## config.mk

```make
export PLATFORM = ihp-sg13g2
export DESIGN_NAME = maindec_ext
export DESIGN_NICKNAME = d
export VERILOG_FILES = /design/src/rtl/maindec_ext.sv
export SDC_FILE = /design/constraint.sdc
export NUM_CORES = 1
export LEC_CHECK = 0
export BUFFER_PORTS_ARGS = -buffer_cell sg13g2_buf_2
export CAP_MARGIN = 40
export CORE_UTILIZATION = 55
export DETAILED_ROUTE_END_ITERATION = 6
export PLACE_DENSITY_LB_ADDON = 0.15
export SKIP_LAST_GASP = 1
export SYNTH_ARGS = -nofsm -noshare
export SYNTH_HDL_FRONTEND = slang
export SYNTH_SLANG_ARGS = --single-unit
```

## constraint.sdc

```tcl
create_clock -name clk -period 3.4 [get_ports clk]
set_clock_uncertainty 0.15 [all_clocks]
set_input_delay 0.51 -clock clk [delete_from_list [all_inputs] [get_ports clk]]
set_output_delay 0.51 -clock clk [all_outputs]
set_load 0.05 [all_outputs]
```

## src/rtl/maindec_ext.sv

```systemverilog
// Multi-cycle MIPS main control FSM with memory wait/timeout handling and a trap state.
// Outputs are decoded combinationally from the current state, the opcode and mem_ready.
module maindec_ext #(
    parameter int MEM_WAIT_EN = 1,
    parameter int TIMEOUT     = 16,
    parameter int ENABLE_EXT  = 1
) (
    input  logic       clk,
    input  logic       reset,
    input  logic [5:0] op,
    input  logic       mem_ready,
    output logic       mem_req,
    output logic       pcwrite,
    output logic       memwrite,
    output logic       irwrite,
    output logic       regwrite,
    output logic       alusrca,
    output logic       branch,
    output logic       bne,
    output logic       iord,
    output logic       immext,
    output logic [1:0] regdst,
    output logic [1:0] wdsel,
    output logic [1:0] alusrcb,
    output logic [1:0] pcsrc,
    output logic [2:0] aluop,
    output logic [3:0] state_o,
    output logic [1:0] trap_cause
);

    typedef enum logic [3:0] {
        FETCH   = 4'd0,
        DECODE  = 4'd1,
        MEMADR  = 4'd2,
        MEMRD   = 4'd3,
        MEMWB   = 4'd4,
        MEMWR   = 4'd5,
        RTYPEEX = 4'd6,
        RTYPEWB = 4'd7,
        BREX    = 4'd8,
        IMMEX   = 4'd9,
        IMMWB   = 4'd10,
        JEX     = 4'd11,
        JALEX   = 4'd12,
        TRAP    = 4'd13
    } state_t;

    localparam logic [5:0] OP_RTYPE = 6'b000000;
    localparam logic [5:0] OP_J     = 6'b000010;
    localparam logic [5:0] OP_JAL   = 6'b000011;
    localparam logic [5:0] OP_BEQ   = 6'b000100;
    localparam logic [5:0] OP_BNE   = 6'b000101;
    localparam logic [5:0] OP_ADDI  = 6'b001000;
    localparam logic [5:0] OP_SLTI  = 6'b001010;
    localparam logic [5:0] OP_ANDI  = 6'b001100;
    localparam logic [5:0] OP_ORI   = 6'b001101;
    localparam logic [5:0] OP_LW    = 6'b100011;
    localparam logic [5:0] OP_SW    = 6'b101011;

    localparam logic       EXT_OK  = (ENABLE_EXT != 0);
    localparam logic       WAIT_OK = (MEM_WAIT_EN != 0);
    localparam logic       TO_EN   = WAIT_OK && (TIMEOUT != 0);
    localparam logic [7:0] TO_LAST = 8'((TIMEOUT == 0) ? 0 : TIMEOUT - 1);

    state_t     state_reg, state_next;
    logic [7:0] wait_cnt_reg, wait_cnt_next;
    logic [1:0] trap_cause_reg, trap_cause_next;
    logic       rdy;
    logic       mem_state;
    logic       timeout;
    logic       entering;

    assign rdy       = WAIT_OK ? mem_ready : 1'b1;
    assign mem_state = (state_reg == FETCH) || (state_reg == MEMRD) || (state_reg == MEMWR);
    // A ready on the last allowed cycle wins over the timeout.
    assign timeout   = TO_EN && mem_state && !mem_ready && (wait_cnt_reg == TO_LAST);

    always_ff @(posedge clk) begin
        if (reset) begin
            state_reg      <= FETCH;
            wait_cnt_reg   <= 8'd0;
            trap_cause_reg <= 2'b00;
        end else begin
            state_reg      <= state_next;
            wait_cnt_reg   <= wait_cnt_next;
            trap_cause_reg <= trap_cause_next;
        end
    end

    always_comb begin
        state_next      = state_reg;
        trap_cause_next = trap_cause_reg;
        case (state_reg)
            FETCH: begin
                if (timeout) begin
                    state_next      = TRAP;
                    trap_cause_next = 2'b10;
                end else if (rdy) begin
                    state_next = DECODE;
                end
            end
            DECODE: begin
                case (op)
                    OP_LW, OP_SW:              state_next = MEMADR;
                    OP_RTYPE:                  state_next = RTYPEEX;
                    OP_BEQ:                    state_next = BREX;
                    OP_ADDI:                   state_next = IMMEX;
                    OP_J:                      state_next = JEX;
                    OP_BNE:                    state_next = EXT_OK ? BREX : TRAP;
                    OP_ANDI, OP_ORI, OP_SLTI:  state_next = EXT_OK ? IMMEX : TRAP;
                    OP_JAL:                    state_next = EXT_OK ? JALEX : TRAP;
                    default:                   state_next = TRAP;
                endcase
                if (state_next == TRAP)
                    trap_cause_next = 2'b01;
            end
            MEMADR:  state_next = (op == OP_SW) ? MEMWR : MEMRD;
            MEMRD, MEMWR: begin
                if (timeout) begin
                    state_next      = TRAP;
                    trap_cause_next = 2'b10;
                end else if (rdy) begin
                    state_next = (state_reg == MEMRD) ? MEMWB : FETCH;
                end
            end
            RTYPEEX: state_next = RTYPEWB;
            IMMEX:   state_next = IMMWB;
            TRAP:    state_next = TRAP;
            default: state_next = FETCH;
        endcase
    end

    assign entering = (state_next != state_reg) &&
                      ((state_next == FETCH) || (state_next == MEMRD) || (state_next == MEMWR));

    always_comb begin
        wait_cnt_next = wait_cnt_reg;
        if (entering || rdy || timeout)
            wait_cnt_next = 8'd0;
        else if (mem_req)
            wait_cnt_next = wait_cnt_reg + 8'd1;
    end

    always_comb begin
        mem_req  = 1'b0;
        pcwrite  = 1'b0;
        memwrite = 1'b0;
        irwrite  = 1'b0;
        regwrite = 1'b0;
        alusrca  = 1'b0;
        branch   = 1'b0;
        bne      = 1'b0;
        iord     = 1'b0;
        immext   = 1'b0;
        regdst   = 2'b00;
        wdsel    = 2'b00;
        alusrcb  = 2'b00;
        pcsrc    = 2'b00;
        aluop    = 3'b000;
        case (state_reg)
            FETCH: begin
                mem_req = 1'b1;
                alusrcb = 2'b01;
                pcwrite = rdy;
                irwrite = rdy;
            end
            DECODE:  alusrcb = 2'b11;
            MEMADR: begin
                alusrca = 1'b1;
                alusrcb = 2'b10;
            end
            MEMRD: begin
                mem_req = 1'b1;
                iord    = 1'b1;
            end
            MEMWB: begin
                regwrite = 1'b1;
                wdsel    = 2'b01;
            end
            MEMWR: begin
                mem_req  = 1'b1;
                iord     = 1'b1;
                memwrite = !timeout;
            end
            RTYPEEX: begin
                alusrca = 1'b1;
                aluop   = 3'b010;
            end
            RTYPEWB: begin
                regwrite = 1'b1;
                regdst   = 2'b01;
            end
            BREX: begin
                alusrca = 1'b1;
                aluop   = 3'b001;
                pcsrc   = 2'b01;
                branch  = (op == OP_BEQ);
                bne     = (op == OP_BNE);
            end
            IMMEX: begin
                alusrca = 1'b1;
                alusrcb = 2'b10;
                case (op)
                    OP_ANDI: aluop = 3'b011;
                    OP_ORI:  aluop = 3'b100;
                    OP_SLTI: aluop = 3'b101;
                    default: aluop = 3'b000;
                endcase
                immext = (op == OP_ANDI) || (op == OP_ORI);
            end
            IMMWB:   regwrite = 1'b1;
            JEX: begin
                pcwrite = 1'b1;
                pcsrc   = 2'b10;
            end
            JALEX: begin
                pcwrite  = 1'b1;
                pcsrc    = 2'b10;
                regwrite = 1'b1;
                regdst   = 2'b10;
                wdsel    = 2'b10;
            end
            default: ;
        endcase
    end

    assign state_o    = state_reg;
    assign trap_cause = trap_cause_reg;

endmodule

```

**Yosys cells after proc, flatten, opt, wreduce, memory -nomap -nowiden**

Index checks and enable logic that the tools add are counted.

- Add/subtract/negate cells: 1
- Equal/unequal tests: 30
- Mux-type cells: 28
- Reduce and logical (&&, ||, !) cells: 27

Operators by type and width:

| operator | number |
|---|---|
| $eq 4x4->1 const B | 7 |
| $pmux 4 s7 | 1 |
| $eq 6x4->1 const B | 4 |
| $pmux 4 s6 | 1 |
| $eq 4x3->1 const B | 5 |
| $mux 4 | 5 |
| $pmux 3 s3 | 2 |
| $pmux 2 s2 | 4 |
| $eq 4x2->1 const B | 3 |
| $eq 6x2->1 const B | 2 |
| $eq 6x3->1 const B | 2 |
| $eq 6x6->1 const B | 2 |
| $reduce_or 2->1 | 6 |
| $reduce_or 4->1 | 3 |
| $mux 1 | 9 |
| $add 8x1->8 const B | 1 |
| $eq 8x4->1 const B | 1 |
| $logic_not 4->1 | 2 |
| $logic_or 1x1->1 | 7 |
| $logic_not 6->1 | 1 |
| $mux 3 | 2 |
| $pmux 2 s3 | 1 |
| $eq 4x1->1 const B | 1 |
| $mux 2 | 2 |
| other kinds (9) | 12 |

- Bits in registers: 14
- Input bits: 9
- Output and inout port bits: 27
- Logic and storage cells: 89

**Longest topological paths before layout**

Gate-level depths: netlist of the first run.

- Depth after elaboration: 14
- Mapped depth: 9
- Depth with buffers taken out: 6

**Worst setup path after synthesis of the first run**

No wires, ideal clock.

- Path kind: in2out
- Start: in op[5]
- End: out aluop[0]
- Data arrival time: 1.746 ns
- Data required time: 2.740 ns
- Slack: 0.994 ns
- Stages on the path: 6
- Buffers on the path: 1
- Cells stage by stage: buf_4 -> nor3_1 -> nand2_1 -> nor3_1 -> nand2_1 -> o21ai_1

- Word-level cells in the longest chain between the ends: 3
- Elaborated cells between the ends (all ways): 5
- Those cells by class: eq/ne: 3; mux: 2

RTL lines:

| what | line | RTL |
|---|---|---|
| start: declaration | 10 | `input logic [5:0] op,` |
| $eq 6x4->1 | 203 | `case (op)` |
| $pmux 3 s3 (*) | 203 |  |
| $pmux 3 s3 (*) | 160 | `case (state_reg)` |
| end: declaration | 26 | `output logic [2:0] aluop,` |

Every way passes the cells marked *; elsewhere a longest branch is shown, timed or not.

**Worst setup path in the final report of the first run**

- Start: reg state_reg[1], in the netlist state_o[1]
- End: out aluop[1]

- Word-level cells in the longest chain between the ends: 2
- Elaborated cells between the ends (all ways): 4
- Those cells by class: eq/ne: 3; mux: 1

RTL lines:

| what | line | RTL |
|---|---|---|
| start: declaration | 65 | `state_t state_reg, state_next;` |
| start signal: assignment | 84 | `state_reg <= state_next;` |
| $eq 4x4->1 / $eq 4x3->1 (equally long branches) | 160 |  |
| $pmux 3 s3 (*) | 160 |  |

Marks and branches as above.

==> run metrics, run 1 <==
count of pins over their slew limit=0; stages on the worst setup path=9; Horiz. Die Dim=105 um; Max-Cap Viols=0; Tcrit/Tclk final=approximately 65%; r2r worst-path depth=7; filler cell count in the final layout=278; CP max stage delay=around 200 ps; gpl congestion=0.475; Clock Latency Late Sink=between 150 and 200 ps; min cycle time layout=2220 ps; CTS tree=done; Starting Density=56.7%; Setup CP Type=flip-flop to primary output; tap cells=0; clk sinks=14; Hold Crit Class=flip-flop to flip-flop; worst r2r dst=wait_cnt_reg[3]$_SDFFE_PP0P_; 1st-iter DRT viols=114; core footprint=0.00474 mm^2; FF-to-FF Start=state_o[1]$_SDFF_PP0_; area leader, netlist=dfrbpq_1; max reg flops=8; Worst setup SP type=flip-flop; Critical Path Sink=aluop[1]; total power=~0.60 mW; largest net degree at the start of global routing=9; sequential area share after synthesis=25.5%; antenna-violating nets left=0; # DRC=0; worst slew pin tran=482 ps; Bufs and invs on worst path=3; dominant cells by area after synthesis=dfrbpq_1 (26%), a221oi_1 (5.4%), nor2_1 (5.4%); PD cells=196 mW/mm^2; Avg Cell Area, Syn=12.7 um^2; Max Root-Sink Buffers=2; share of layout cells above drive strength 1=18.7%; peak supply drop=0.000966 V; GR Layer Usage Metal3=11.9%; GR Overflow Total=0; total CTS buffers=3; final net count=273; register bit total from synthesis=14; RSZ-0062 raised after global routing=false; GR Layer Usage Metal4=0%; first-pass GRT wire length=9280 um; Critical Path Start=state_o[1]$_SDFF_PP0_; Top Family by Delay on Critical Path=simple AND/OR/NAND/NOR gates; Mapped Cells=211; Netlist Area Pre-Place=between 0.002 and 0.003 mm^2; number of global-route vias before repair=around 1600; max-fanout violation count=0; Yosys Warn Count=1; H-tree depth=1; Hold Fails Final Rpt=0; CTS root buffer=buf_4; die height=105 um; Detailed Place HPWL=~4600 um; area grow syn2layout=13.7%; Critical Path AT=1560 ps; reg-to-reg slack, setup=approximately 1500 ps; CP Cell Sequence=buf_1 -> buf_1 -> nand2b_2 -> nor2_1 -> nand2_1 -> nor3_1 -> nand2_1 -> o21ai_1 -> buf_2; status=finished, final reports clean; Vias/cell=approximately 6; Fmax=450 MHz; commonest cells after routing, fill and taps aside=buf_2 (35), nor2_1 (20), nand2_1 (19); busiest grt layer=Metal2; vias=1617; final setup TNS=0 ps; drt wl/cell=21.7 um; Pleak=112 nW; Post-CTS Resized=0; Worst path slowest cell=nand2b_2; Worst Setup End Kind=primary output; Crit path required time=~2700 ps; Max FO, Critical Path=8; Slew HR=80.8%; Pre-Repair DR Iteration Count=4; Ports=36; PortBufs=35; Clk pin slew, worst setup/hold paths=around 50 ps; post-synthesis cell type count=36; grt Metal2 use=18.1%; Overall Global Routing Usage=7.33%; most common cell after layout, fill and taps aside=buf_2; # rows=18; Post-CTS Hold Fix Bufs=0; Antenna Cells=0; initial antenna violation count=0; post-CTS setup buffer count=0; WL final=~5700 um; Die Footprint=0.0110 mm^2; Yosys top cell area share=~26%; Finish-stage setup viols=0; Synth Flop Type=dfrbpq_1
==> Yosys cell counts (all sizes together), types with 3 or more instances <==
master / instances
nand3b: 3
and2: 7
nand3: 9
nor4: 7
xor2: 3
nor2: 20
buf: 14
or2: 7
a21oi: 16
nor3: 18
dfrbpq: 14
nand4: 3
xnor2: 5
nand2b: 8
inv: 11
o21ai: 13
nand2: 19
and4: 3
nor2b: 8
a221oi: 10
a21o: 3
==> worst reg2reg max path: cells and delay by family, from the launching register on <==
| kind | cells | stage delay, ps |
|---|---|---|
| DFF | 1 | 180 |
| and+or+nand+nor | 2 | 270 |
| AOI/OAI and AO/OA | 3 | 810 |
| buffers and inverters | 1 | 160 |
| xor gates and xnor gates | 1 | 200 |
==> cells by family (layout without fill, tap and decap cells) <==
family                 count (synthesis)  after routing  synth area share (%)
AND/OR/NAND/NOR                      118            118                  42.2
multiplexers                           1              1                 0.743
XOR/XNOR                               8              8                  4.32
AO/OA/AOI/OAI                         44             44                  17.7
flip-flops                            14             14                  25.5
other                                  1             14                 0.270
buffers and inverters                 25             63                  9.25
==> per-layer routing <==
| metal | wire length (um) | share of wire [%] |
|---|---|---|
| Metal2 | 2840 | 50 |
| Metal3 | 2700 | 48 |
| Metal4 | 147 | 2.6 |
| Metal5 | 0 | 0 |
==> area by class of cell <==
| class | instances | area, um^2 | share of cell area, % |
|---|---|---|---|
| Inverter | 11 | 59.9 | 1.96 |
| Timing Repair Buffer | 49 | 419 | 13.7 |
| Multi-Input combinational cell | 171 | 1750 | 57.1 |
| Tie cell | 14 | 102 | 3.33 |
| Sequential cell | 14 | 686 | 22.4 |
| Clock buffer | 3 | 43.5 | 1.43 |
==> per-stage QoR <==
stage / utilization [%] / worst slack [ps] / cell area [um^2] / instances / hold WS [ps]
2_1_floorplan: - / 994 / 2780 / 224 / 188
3_3_place_gp: 63.6 / 1320 / 3010 / 259 / 162
3_5_place_dp: 63.6 / 1290 / 3010 / 259 / 159
4_1_cts: 64.5 / 1180 / 3060 / 262 / 172
5_1_grt: 64.5 / 1000 / 3060 / 262 / 200
6_report: 64.5 / 1180 / 3060 / 262 / 169
==> where the power goes <==
group	internal (mW)	switching [mW]
combinational	0.0903	0.194
clock	0.0326	0.0327
sequential	0.240	0.00895
==> how the worst min path moves through the flow <==
stage                     depth (start not counted)                      endpoint                    startpoint  slack [ps]
after floorplan                                   3  wait_cnt_reg[3]$_SDFFE_PP0P_  wait_cnt_reg[3]$_SDFFE_PP0P_         190
after global placement                            2    trap_cause[0]$_SDFFE_PP0P_    trap_cause[0]$_SDFFE_PP0P_         160
final                                             2    trap_cause[0]$_SDFFE_PP0P_    trap_cause[0]$_SDFFE_PP0P_         170
after global routing                              2    trap_cause[0]$_SDFFE_PP0P_    trap_cause[0]$_SDFFE_PP0P_         200
after detailed placement                          2    trap_cause[0]$_SDFFE_PP0P_    trap_cause[0]$_SDFFE_PP0P_         160
after CTS                                         2    trap_cause[0]$_SDFFE_PP0P_    trap_cause[0]$_SDFFE_PP0P_         170
Note: power is estimated with default switching activity, not from simulation.
==> run 2: changes to the inputs <==
==> constraint.sdc (replaced) <==
create_clock -name clk -period 2.1 [get_ports clk]
set_clock_uncertainty 0.15 [all_clocks]
set_input_delay 0.315 -clock clk [delete_from_list [all_inputs] [get_ports clk]]
set_output_delay 0.315 -clock clk [all_outputs]
set_load 0.05 [all_outputs]
==> run metrics, run 2 (same netlist as run 1, synthesis figures left out) <==
status=finished, final reports clean; Hold Fails Final Rpt=0 (unchanged); most common cell after layout, fill and taps aside=buf_2; Ports=36 (unchanged); Die Footprint=0.0110 mm^2 (unchanged); Critical Path Start=state_o[0]$_SDFF_PP0_; GR Overflow Total=0 (unchanged); Starting Density=56.7% (unchanged); Horiz. Die Dim=105 um (unchanged); Finish-stage setup viols=0 (unchanged); Metal3 wire len=2610 um (-3.4%); Psw=0.383 mW (+63%); filler cell count in the final layout=292 (+5.0%); CTS root buffer=buf_4; Critical Path Sink=aluop[1]; number of global-route vias before repair=1622 (+2.3%); Worst Setup End Kind=primary output; r2r worst-path depth=8 (+1); peak supply drop=0.00314 V (+230%); max reg flops=8 (unchanged); Sw Share=39.4% (about the same); tap cells=0 (unchanged); min cycle time layout=1870 ps; area grow syn2layout=14.4%; Detailed Place HPWL=4560 um (-1.5%); Internal=0.590 mW (+63%); final net count=273 (unchanged); Max FO, Critical Path=8 (unchanged); hold path depth=2 (unchanged); Crit path required time=1630 ps (-1110 ps); # DRC=0 (unchanged); gpl congestion=0.476 (+0.17%); max-fanout violation count=0 (unchanged); FF+latch area=686 um^2 (unchanged); post-CTS setup buffer count=0 (unchanged); total CTS buffers=3 (unchanged); vias=1543 (-4.6%); Max-Cap Viols=0 (unchanged); first-pass GRT wire length=9410 um (+1.4%); Slew HR=89.6% (+8.8 points); Post-CTS Hold Fix Bufs=0 (unchanged); final setup TNS=0 ps (unchanged); Max Root-Sink Buffers=2 (unchanged); Comb pwr share=47.6% (about the same); Overall Global Routing Usage=7.38% (+0.058 points); Metal4 wire len=33 um (-78%); combined area of the multi-input logic cells=0.00176 mm^2 (+1.0%); initial antenna violation count=0 (unchanged); # rows=18 (unchanged); Antenna Cells=0 (unchanged); Setup CP Type=flip-flop to primary output; largest net degree at the start of global routing=9 (unchanged); Metal2 WL=2920 um (+2.8%); Hold Crit Class=input pin to flip-flop; reg-to-reg slack, setup=340 ps (-1140 ps); worst r2r dst=wait_cnt_reg[2]$_SDFFE_PP0P_; PortBufs=35 (unchanged); FF-to-FF Start=state_o[2]$_SDFF_PP0_; core footprint=0.00474 mm^2 (unchanged); Clk pin slew, worst setup/hold paths=50 ps (about the same); WL final=5560 um (-2.2%); drt wl/cell=21.2 um (-2.2%); CTS tree=done; commonest cells after routing, fill and taps aside=buf_2 (36), nor2_1 (20), nand2_1 (19); clk sinks=14 (unchanged); part of the power in the clock network=10.8% (about the same); Pleak=108 nW (-3.3%); Critical Path AT=1410 ps (-150 ps); count of pins over their slew limit=0 (unchanged); worst slew pin tran=262 ps (-221 ps); Worst setup SP type=flip-flop; Post-CTS Resized=0 (unchanged); 1st-iter DRT viols=130 (+14%); register share of total power=41.6% (about the same); PD cells=317 mW/mm^2 (+62%); Clock Latency Late Sink=170 ps (about the same); Vias/cell=5.89 (-4.6%); share of layout cells above drive strength 1=19.8% (+1.1 points); antenna-violating nets left=0 (unchanged); Fmax=around 530 MHz; Tcrit/Tclk final=89.2%; RSZ-0062 raised after global routing=false; WHS=153 ps (-16.7 ps); die height=105 um (unchanged); H-tree depth=1 (unchanged); Pre-Repair DR Iteration Count=4 (unchanged)
[run 2: changes by cell type in the layout (fill, tap and decap cells not counted)]
cell,before,now
buf_1,14,13
buf_2,35,36
nor3_2,3,4
nor4_1,4,3
nor4_2,3,4
nor3_1,15,14
[run 2: how the worst min path moves through the flow]
stage / endpoint / startpoint / slack (ps)
2_1_floorplan: wait_cnt_reg[3]$_SDFFE_PP0P_ / wait_cnt_reg[3]$_SDFFE_PP0P_ / 190
3_3_place_gp: trap_cause[0]$_SDFFE_PP0P_ / trap_cause[0]$_SDFFE_PP0P_ / 140
3_5_place_dp: trap_cause[0]$_SDFFE_PP0P_ / trap_cause[0]$_SDFFE_PP0P_ / 150
4_1_cts: state_o[2]$_SDFF_PP0_ / reset / 150
5_1_grt: state_o[1]$_SDFF_PP0_ / reset / 160
6_report: trap_cause[0]$_SDFFE_PP0P_ / reset / 150
[run 2: worst max-delay path, cell delays in order (launching register included)]
cell and delay [ps]:
dfrbpq_1 260, buf_2 160, nand2b_2 130, nor2_1 140, nand2_1 120, nor3_2 100, nand2_1 110, o21ai_1 50
buf_2 160
[run 2: layer usage]
layer / share of wire [%] / track usage, % / vias to the layer above
Metal2: 52 / 18.2 / 684
Metal3: 47 / 12.1 / 8
Metal4: 0.59 / 0 / 0
Metal5: 0 / 0 / -
Metal1: - / - / 851
[run 2: stage by stage]
step	setup slack [ps]	instance area (um^2)	instances	power (mW)	utilization, %
finish	226	3080	262	0.974	64.9
floorplan	20.7	2800	224	0.771	-
detailed placement	252	3030	259	0.867	64.0
global route	74.8	3080	262	1.03	64.9
CTS	231	3080	262	0.972	64.9
global placement	323	3030	259	0.867	64.0
[run 2: cell type report]
type                       instances  share of cell area [%]
multi-input combinational        171                    57.3
sequential                        14                    22.3
timing repair buffer              49                    13.7
tie                               14                    3.30
inverter                          11                    1.95
clock buffer                       3                    1.42
[run 2: power by group through the flow]
stage	logic, mW	clock network, mW	registers (mW)
2_1_floorplan	0.343	0	0.428
5_1_grt	0.501	0.117	0.407
6_report	0.463	0.106	0.405
3_5_place_dp	0.457	0	0.410
3_3_place_gp	0.457	0	0.410
4_1_cts	0.459	0.108	0.405
==> run 3: changes to the inputs <==
--- a/config.mk
+++ b/config.mk
@@ -10,6 +10,7 @@
 export CORE_UTILIZATION = 55
 export DETAILED_ROUTE_END_ITERATION = 6
 export PLACE_DENSITY_LB_ADDON = 0.15
+export SETUP_SLACK_MARGIN = 0.5
 export SKIP_LAST_GASP = 1
 export SYNTH_ARGS = -nofsm -noshare
 export SYNTH_HDL_FRONTEND = slang
==> run metrics, run 3 (same netlist as run 1, synthesis figures left out) <==
status=finished, final reports clean; WL final=6560 um (+18%); antenna-violating nets left=0 (unchanged); Post-CTS Hold Fix Bufs=0 (unchanged); Clk pin slew, worst setup/hold paths=50 ps (about the same); part of the power in the clock network=10.3% (-0.5 points); Antenna Cells=0 (unchanged); Crit path required time=1630 ps (about the same); PD cells=307 mW/mm^2 (-2.9%); busiest grt layer=Metal2; core footprint=0.00474 mm^2 (unchanged); Die Footprint=0.0110 mm^2 (unchanged); Detailed Place HPWL=4740 um (+3.9%); number of global-route vias before repair=1632 (+0.62%); CTS root buffer=buf_4; Setup CP Type=flip-flop to primary output; WHS=158 ps (+5.72 ps); Hold Crit Class=flip-flop to flip-flop; Pleak=94.7 nW (-13%); Ports=36 (unchanged); Tcrit/Tclk final=78.1% (-11 points); final net count=301 (+10%); Hold Fails Final Rpt=0 (unchanged); final setup TNS=0 ps (unchanged); Worst Setup End Kind=primary output; RSZ-0062 raised after global routing=true; Max Root-Sink Buffers=2 (unchanged); dpl ws=290 ps (+38.5 ps); Fmax=610 MHz (+14%); Post-Layout Cell Count=291 (+11%); Clock Latency Late Sink=170 ps (about the same); Internal=0.667 mW (+13%); Vias/cell=6.15 (+4.4%); Comb pwr share=52.4% (+4.8 points); tap cells=0 (unchanged); H-tree depth=1 (unchanged); PortBufs=35 (unchanged); most common cell after layout, fill and taps aside=buf_2; register share of total power=37.3% (-4.3 points); Critical Path AT=1180 ps (-230 ps); placed inst area=0.00307 mm^2 (+1.3%); Worst setup SP type=flip-flop; Starting Density=56.7% (unchanged); initial antenna violation count=0 (unchanged); largest net degree at the start of global routing=9 (unchanged); placed cell count=259 (unchanged); GR Layer Usage Metal3=12.2% (+0.17 points); CTS tree=done; # DRC=0 (unchanged); gpl congestion=0.479 (+0.65%); count of pins over their slew limit=0 (unchanged); clk sinks=14 (unchanged); vias=1789 (+16%); commonest cells after routing, fill and taps aside=buf_2 (35), buf_1 (29), nor2_1 (17); Psw=0.426 mW (+11%); drt wl/cell=22.5 um (+6.2%); max reg flops=8 (unchanged); GR Layer Usage Metal4=0.179% (+0.18 points); total CTS buffers=3 (unchanged); area grow syn2layout=32.3%; Pre-Repair DR Iteration Count=4 (unchanged); share of layout cells above drive strength 1=30.6% (+11 points); grt Metal2 use=18.9% (+0.63 points); Finish-stage setup viols=0 (unchanged); min cycle time layout=1640 ps (-234 ps); max-fanout violation count=0 (unchanged); Slew HR=91.9% (+2.3 points); die height=105 um (unchanged); 1st-iter DRT viols=98 (-25%); Max FO, Critical Path=5 (-3); Max-Cap Viols=0 (unchanged); post-route cell area=0.00355 mm^2 (+16%); # rows=18 (unchanged); PnR worst setup slack=459 ps (+234 ps); Sw Share=39.0% (-0.41 points); first-pass GRT wire length=9590 um (+1.9%); GR Overflow Total=0 (unchanged); peak supply drop=0.00303 V (-3.4%); Horiz. Die Dim=105 um (unchanged); worst slew pin tran=204 ps (-58.2 ps); Overall Global Routing Usage=7.61% (+0.22 points)
==> run 3: power by group through the flow <==
| stage | Sequential, mW | Clock (mW) | Combinational (mW) |
|---|---|---|---|
| floorplan | 0.432 | 0 | 0.357 |
| global placement | 0.414 | 0 | 0.465 |
| detailed placement | 0.414 | 0 | 0.467 |
| CTS | 0.406 | 0.114 | 0.485 |
| global route | 0.409 | 0.123 | 0.608 |
| finish | 0.407 | 0.113 | 0.572 |
==> run 3: through the flow <==
stage          power [mW]  util, %
2_1_floorplan       0.789        -
3_5_place_dp        0.881     64.9
3_3_place_gp        0.879     64.9
4_1_cts              1.01     67.9
5_1_grt              1.14     75.1
6_report             1.09     75.1
==> run 3: cell type report <==
type	count	area, um^2
multi-input cells	171	1850
fillers	233	1180
repair buffers	77	787
flip-flops and latches	14	693
tie cells	14	102
inverters	11	67.1
clock buffers	4	50.8
==> run 3: routing by layer <==
layer | wire (um) | vias up
Metal1 | - | 901
Metal2 | 3470 | 833
Metal3 | 2860 | 53
Metal4 | 223 | 2
Metal5 | 1 | -
==> run 3: final timing paths <==
kind	start	to	slack, ps	cells after the start
max	state_o[2]$_SDFF_PP0_	aluop[1]	460	8
min reg2reg	trap_cause[0]$_SDFFE_PP0P_	trap_cause[0]$_SDFFE_PP0P_	160	2
min	trap_cause[0]$_SDFFE_PP0P_	trap_cause[0]$_SDFFE_PP0P_	160	2
max reg2reg	state_o[2]$_SDFF_PP0_	wait_cnt_reg[1]$_SDFFE_PP0P_	510	8
==> run 3: critical path: stages (launching register included) <==
cell and delay (ps):
dfrbpq_2 220, buf_8 90, nand2b_2 110, nor2_2 80, nand2_2 80, nor3_2 130
nand2_2 80, o21ai_1 50, buf_4 150
==> run 3: repair_timing <==
action | CTS | global route
pin swaps | 4 | 12
gates resized for setup | 11 | 28
setup endpoints to repair | 11 | 16
setup buffers | 5 | 23
